==> config.mk <==
export PLATFORM = asap7
export DESIGN_NAME = fetch_pc_unit
export DESIGN_NICKNAME = d
export VERILOG_FILES = /design/src/rtl/pc_pkg.sv /design/src/rtl/next_pc_sel.sv /design/src/rtl/fetch_pc_unit.sv
export SDC_FILE = /design/constraint.sdc
export NUM_CORES = 1
export LEC_CHECK = 0
export BUFFER_PORTS_ARGS = -buffer_cell BUFx2_ASAP7_75t_R
export CAP_MARGIN = 20
export CELL_PAD_IN_SITES_DETAIL_PLACEMENT = 0
export CELL_PAD_IN_SITES_GLOBAL_PLACEMENT = 1
export CORE_ASPECT_RATIO = 2
export CORE_MARGIN = 1
export CORE_UTILIZATION = 25
export CORNER = TC
export DETAILED_ROUTE_END_ITERATION = 12
export GPL_ROUTABILITY_DRIVEN = 0
export GPL_TIMING_DRIVEN = 0
export PLACE_DENSITY_LB_ADDON = 0.15
export SKIP_CTS_REPAIR_TIMING = 1
export SLEW_MARGIN = 20
export SYNTH_ARGS = -nofsm -noshare
export SYNTH_HDL_FRONTEND = slang
export SYNTH_SLANG_ARGS = --single-unit
==> constraint.sdc <==
# times in ps, capacitances in fF
create_clock -name clk -period 600 [get_ports clk]
set_input_delay 90 -clock clk [delete_from_list [all_inputs] [get_ports clk]]
set_output_delay 90 -clock clk [all_outputs]
set_load 1 [all_outputs]
==> src/rtl/pc_pkg.sv <==
// rtl/pc_pkg.sv - shared types and constants for the fetch/PC unit
package pc_pkg;

  typedef enum logic [1:0] {
    BOOT  = 2'd0,
    FETCH = 2'd1,
    HOLD  = 2'd2,
    DRAIN = 2'd3
  } fetch_state_t;

  typedef enum logic [1:0] {
    SEQ = 2'd0,
    BR  = 2'd1,
    J   = 2'd2,
    JR  = 2'd3
  } redir_sel_t;

  localparam int          INSTR_BYTES = 4;
  localparam logic [31:0] NOP_INSTR   = 32'h0;

endpackage

==> src/rtl/next_pc_sel.sv <==
// rtl/next_pc_sel.sv - priority selection of the redirect source and target
module next_pc_sel
  import pc_pkg::*;
#(
  parameter int ADDR_W = 32
) (
  input  logic              branch_taken_i,
  input  logic [ADDR_W-1:0] branch_target_i,
  input  logic              jump_i,
  input  logic [25:0]       jump_index_i,
  input  logic              jr_i,
  input  logic [ADDR_W-1:0] jr_target_i,
  input  logic [ADDR_W-1:0] pc_plus4_i,
  output logic              redirect_o,
  output logic [ADDR_W-1:0] target_o
);

  // Low 28 bits come from the instruction index, the rest from pc+4.
  localparam logic [ADDR_W-1:0] LOW28_MASK = ADDR_W'(28'hFFF_FFFF);

  logic [ADDR_W-1:0] w_jump_target;
  redir_sel_t        w_sel;

  assign w_jump_target = (pc_plus4_i & ~LOW28_MASK) | ADDR_W'({jump_index_i, 2'b00});

  // Branch beats jump beats jump-register.
  always_comb begin
    w_sel    = SEQ;
    target_o = pc_plus4_i;
    if (branch_taken_i) begin
      w_sel    = BR;
      target_o = branch_target_i;
    end else if (jump_i) begin
      w_sel    = J;
      target_o = w_jump_target;
    end else if (jr_i) begin
      w_sel    = JR;
      target_o = jr_target_i;
    end
  end

  assign redirect_o = (w_sel != SEQ);

endmodule

==> src/rtl/fetch_pc_unit.sv <==
// rtl/fetch_pc_unit.sv - PC register and instruction-fetch FSM; PC_ALIGN_TRAP_EN enables the misaligned-redirect trap
module fetch_pc_unit
  import pc_pkg::*;
#(
  parameter int          ADDR_W     = 32,
  parameter logic [31:0] RESET_PC   = 32'h0000_0000,
  parameter logic [31:0] EXC_VECTOR = 32'h0000_0180
) (
  input  logic              clk,
  input  logic              rst_n,
  input  logic              stall_i,
  input  logic              branch_taken_i,
  input  logic [ADDR_W-1:0] branch_target_i,
  input  logic              jump_i,
  input  logic [25:0]       jump_index_i,
  input  logic              jr_i,
  input  logic [ADDR_W-1:0] jr_target_i,
  output logic              imem_req_o,
  output logic [ADDR_W-1:0] imem_addr_o,
  input  logic              imem_ack_i,
  input  logic [31:0]       imem_rdata_i,
  output logic              fetch_valid_o,
  output logic [31:0]       instr_o,
  output logic [ADDR_W-1:0] pc_o,
  output logic [ADDR_W-1:0] pc_plus4_o,
  output logic              misalign_o
);

  localparam logic [ADDR_W-1:0] RST_PC = ADDR_W'(RESET_PC);
  localparam logic [ADDR_W-1:0] STEP   = ADDR_W'(INSTR_BYTES);

  fetch_state_t      r_state;
  fetch_state_t      w_state_nxt;
  logic [ADDR_W-1:0] r_fetch_pc;
  logic [ADDR_W-1:0] r_drain_tgt;
  logic              r_valid;
  logic [31:0]       r_instr;
  logic [ADDR_W-1:0] r_pc;

  logic [ADDR_W-1:0] w_fetch_pc_nxt;
  logic [ADDR_W-1:0] w_drain_tgt_nxt;
  logic              w_valid_nxt;
  logic              w_load;
  logic              w_req;
  logic              w_redirect;
  logic [ADDR_W-1:0] w_raw_target;
  logic [ADDR_W-1:0] w_target;
  logic [ADDR_W-1:0] w_pc_plus4;

  assign w_pc_plus4 = r_pc + STEP;

  next_pc_sel #(.ADDR_W(ADDR_W)) u_next_pc_sel (
    .branch_taken_i  (branch_taken_i),
    .branch_target_i (branch_target_i),
    .jump_i          (jump_i),
    .jump_index_i    (jump_index_i),
    .jr_i            (jr_i),
    .jr_target_i     (jr_target_i),
    .pc_plus4_i      (w_pc_plus4),
    .redirect_o      (w_redirect),
    .target_o        (w_raw_target)
  );

`ifdef PC_ALIGN_TRAP_EN
  localparam logic [ADDR_W-1:0] EXC_PC = ADDR_W'(EXC_VECTOR);

  logic w_misaligned;
  logic w_take_redirect;
  logic r_misalign;

  assign w_misaligned    = |w_raw_target[1:0];
  assign w_target        = w_misaligned ? EXC_PC : w_raw_target;
  assign w_take_redirect = w_redirect && (r_state != BOOT);

  // One-cycle trap pulse for every redirect the FSM acts on with a bad target.
  always_ff @(posedge clk or negedge rst_n) begin
    if (!rst_n) r_misalign <= 1'b0;
    else        r_misalign <= w_take_redirect && w_misaligned;
  end

  assign misalign_o = r_misalign;
`else
  assign w_target   = w_raw_target & ~ADDR_W'(3);
  assign misalign_o = 1'b0;
`endif

  // FSM state register.
  always_ff @(posedge clk or negedge rst_n) begin
    if (!rst_n) r_state <= BOOT;
    else        r_state <= w_state_nxt;
  end

  // Next state, request, and next values of the fetch datapath.
  always_comb begin
    w_state_nxt     = r_state;
    w_req           = 1'b0;
    w_fetch_pc_nxt  = r_fetch_pc;
    w_drain_tgt_nxt = r_drain_tgt;
    w_valid_nxt     = r_valid;
    w_load          = 1'b0;
    // Decode takes the current instruction whenever it is not stalled.
    if (r_valid && !stall_i) w_valid_nxt = 1'b0;
    case (r_state)
      BOOT: begin
        w_state_nxt = FETCH;
      end
      FETCH: begin
        w_req = 1'b1;
        if (w_redirect) begin
          w_valid_nxt = 1'b0;
          if (imem_ack_i) begin
            w_fetch_pc_nxt = w_target;
          end else begin
            w_drain_tgt_nxt = w_target;
            w_state_nxt     = DRAIN;
          end
        end else if (imem_ack_i) begin
          w_load         = 1'b1;
          w_valid_nxt    = 1'b1;
          w_fetch_pc_nxt = r_fetch_pc + STEP;
          if (stall_i) w_state_nxt = HOLD;
        end
      end
      HOLD: begin
        if (w_redirect) begin
          w_valid_nxt    = 1'b0;
          w_fetch_pc_nxt = w_target;
          w_state_nxt    = FETCH;
        end else if (!stall_i) begin
          w_state_nxt = FETCH;
        end
      end
      DRAIN: begin
        // The outstanding request must complete at its original address.
        w_req = 1'b1;
        if (imem_ack_i) begin
          w_fetch_pc_nxt = w_redirect ? w_target : r_drain_tgt;
          w_state_nxt    = FETCH;
        end else if (w_redirect) begin
          w_drain_tgt_nxt = w_target;
        end
      end
      default: begin
        w_state_nxt = BOOT;
      end
    endcase
  end

  // Fetch address, saved drain target and the decode-facing registers.
  always_ff @(posedge clk or negedge rst_n) begin
    if (!rst_n) begin
      r_fetch_pc  <= RST_PC;
      r_drain_tgt <= RST_PC;
      r_valid     <= 1'b0;
      r_instr     <= NOP_INSTR;
      r_pc        <= RST_PC;
    end else begin
      r_fetch_pc  <= w_fetch_pc_nxt;
      r_drain_tgt <= w_drain_tgt_nxt;
      r_valid     <= w_valid_nxt;
      if (w_load) begin
        r_instr <= imem_rdata_i;
        r_pc    <= r_fetch_pc;
      end
    end
  end

  assign imem_req_o    = w_req;
  assign imem_addr_o   = r_fetch_pc;
  assign fetch_valid_o = r_valid;
  assign instr_o       = r_instr;
  assign pc_o          = r_pc;
  assign pc_plus4_o    = w_pc_plus4;

endmodule
==> results.sh <==
export IMPL_drc_errors=0
export IMPL_critPathLaunchType="flop"
export IMPL_final_hold_viol_count=0
export IMPL_grt_pass1_vias=10400
export IMPL_ys_async_sr_fraction_pct=100
export IMPL_status="completed"
export IMPL_reg2regPathDepth=8
export IMPL_h_tree_depth=4
export IMPL_area_growth_pct=30.5
export IMPL_design_core_area_sq_um=509
export IMPL_rsz0062_at_grt="false"
export IMPL_path_cells="OR5x1 -> BUFx2 -> OR4x1 -> NOR2x1 -> AND2x2 -> XNOR2x2 -> BUFx2"
export IMPL_multiInputGateArea_sq_um=67.9
export IMPL_power_mw=1.13
export IMPL_row_count=118
export IMPL_synth_seq_cells=131
export IMPL_cts_max_path_buffers=2
export IMPL_worstMarginPinSlew_ps=132
export IMPL_skew_ps=10.5
export IMPL_slew_limit_headroom_pct=58.7
export IMPL_clock_latency_ps=85
export IMPL_avgSynthCellArea_sq_um=0.131
export IMPL_max_freq_mhz=1850
export IMPL_layout_drive_gt1_share_pct=40.9
export IMPL_firstDrtPassIters=4
export IMPL_ys_warn_count=1
export IMPL_netlist_instances=982
export IMPL_vias=11700
export IMPL_fillCellCount=2668
export IMPL_pre_cts_ws_ps=150
export IMPL_root_buffer="BUFx8"
export IMPL_regArea_sq_um=49.7
export IMPL_diodes=0
export IMPL_max_stage_delay_ps=77
export IMPL_drt_wl_total_um=5410
export IMPL_hold_path_class="input port to async pin"
export IMPL_wire_per_inst_um=3.31
export IMPL_critPathBufInv=2
export IMPL_leakage_nw=118
export IMPL_power_density_nw_per_um2=6680
export IMPL_drv_cap=0
export IMPL_die_y_um=34.1
export IMPL_yosys_top_cells_count="DFFASRHQNx1 (131), INVx1 (125), AO21x1 (106)"
export IMPL_dieArea_sq_um=616
export IMPL_clock_sinks=131
export IMPL_fin_ws_ps=58.2
export IMPL_initial_utilization_pct=25.3
export IMPL_setup_viol=0
export IMPL_r2r_slack_ps=181
export IMPL_fin_hold_ws_ps=9.30
export IMPL_syn_area_sq_um=129
export IMPL_critical_path_class="flop to primary output"
export IMPL_reg2reg_to="imem_addr_o[31]"
export IMPL_path_clk_slew_ps=14
export IMPL_nNetsFinal=1514
export IMPL_cts_tree="built"
export IMPL_slew_violations=0
export IMPL_drtAntennaViolNets=0
export IMPL_drt_iter0_markers=227
export IMPL_synth_distinct_cells=40
export IMPL_finalCritPeriodShare_pct=90.3
export IMPL_viasPerCell=7.17
export IMPL_cts_made_buffers=17
export IMPL_critical_path_arrival_ps=452
export IMPL_synth_top_area_share_pct=38.5
export IMPL_tns_ps=0
export IMPL_yosys_area_top_type="DFFASRHQNx1"
export IMPL_irDropWorstVdd_mv=2.80
export IMPL_grt_max_degree=48
export IMPL_crit_required_ps=510
export IMPL_port_buffer_count=252
export IMPL_detailed_place_hpwl_um=4320
export IMPL_synth_flop_cell="DFFASRHQNx1"
export IMPL_cp_slowest_cell="DFFASRHQNx1"
export IMPL_fp_dieW_um=18.1
export IMPL_yosysSeqAreaShare_pct=38.5
export IMPL_crit_fanout=10
export IMPL_grt_pass1_wl_um=7380
export IMPL_period_needed_ps=542
export IMPL_end_kind="primary output"
export IMPL_overflow=0
export IMPL_ios=260
export IMPL_crit_family="simple AND/OR/NAND/NOR gates"
export IMPL_track_usage_pct=10.4
export IMPL_yosysMostFrequentCell="DFFASRHQNx1"
export IMPL_r2r_start="imem_addr_o[4]"
export IMPL_yosys_top_cells_area="DFFASRHQNx1 (39%), AO21x1 (7.2%), OA21x2 (5.5%)"
export IMPL_path_common_cell="BUFx2"
## cell usage in the layout, fill, tap and decap left out, types with 3 or more instances in the layout
master / count
AO22x1: 8
AO222x2: 4
NOR2x1: 28
OA31x2: 4
OAI21x1: 27
OR2x2: 25
AO31x2: 4
DFFASRHQNx1: 131
BUFx10: 5
AOI21x1: 24
OR3x1: 72
INVx1: 125
AOI211x1: 4
AOI22x1: 16
AO21x1: 106
OR5x1: 9
NAND2x1: 35
OA211x2: 25
AO32x1: 5
XNOR2x2: 24
AO221x1: 19
OR4x1: 23
OA22x2: 7
BUFx2: 330
AND2x2: 38
BUFx16f: 16
OAI22x1: 4
TIEHIx1: 131
OA21x2: 70
AND3x1: 51
NOR3x1: 3
BUFx8: 5
## final cells by class
class                      count  share of cell area [%]
clock buffer                  28                    4.26
tie                          132                    3.43
tap                          236                    4.09
clock inverter                 4                   0.208
multi-input combinational    645                    40.3
buffer                        79                    3.47
timing repair buffer         254                    11.5
sequential                   131                    29.5
inverter                     125                    3.25
## registers in the layout (all words and copies together), names as in the netlist
signal and cells:
fetch_valid_o 1, r_state 2, instr_o 32, r_drain_tgt 32, imem_addr_o 32, pc_o 32
## worst max-delay path by stage
stage                 start              to  slack (ps)  cells after the start
global route        pc_o[2]  pc_plus4_o[31]          46                      7
CTS                 pc_o[2]  pc_plus4_o[31]          57                      7
detailed placement  pc_o[2]  pc_plus4_o[31]         150                      7
finish              pc_o[2]  pc_plus4_o[31]          58                      7
floorplan           pc_o[2]  pc_plus4_o[31]         210                      6
global placement    pc_o[2]  pc_plus4_o[31]         150                      7
## cells by family (layout without fill, tap and decap cells)
group / after synthesis / in the layout / share of synthesized area, %
DFF: 131 / 131 / 38.5
and+or+nand+nor: 289 / 289 / 20.4
buffers and inverters: 204 / 490 / 8.77
xor gates and xnor gates: 25 / 25 / 3.11
other: 2 / 132 / 0.0678
AOI/OAI and AO/OA: 331 / 331 / 29.2
## stage by stage
| stage | instance area (sq um) | instances | utilization, % |
|---|---|---|---|
| 6_report | 168 | 1634 | 33.1 |
| 3_3_place_gp | 160 | 1600 | 31.4 |
| 2_1_floorplan | 135 | 1112 | - |
| 4_1_cts | 168 | 1634 | 33.1 |
| 3_5_place_dp | 161 | 1602 | 31.6 |
| 5_1_grt | 168 | 1634 | 33.1 |
## per-layer routing
metal | vias up | GRT usage, % | routed length, um
M1 | 4102 | - | -
M3 | 752 | 24.5 | 3010
M7 | - | 0 | 0
M2 | 6767 | 20.3 | 1840
M6 | 0 | 0 | 0
M4 | 98 | 3.00 | 435
M5 | 0 | 2.22 | 129
## power breakdown
| group | switching (mW) | internal (mW) | total, mW |
|---|---|---|---|
| Combinational | 0.200 | 0.200 | 0.400 |
| Sequential | 0.0488 | 0.297 | 0.346 |
| Clock | 0.129 | 0.251 | 0.380 |
Power figures use the tool's default switching activity.
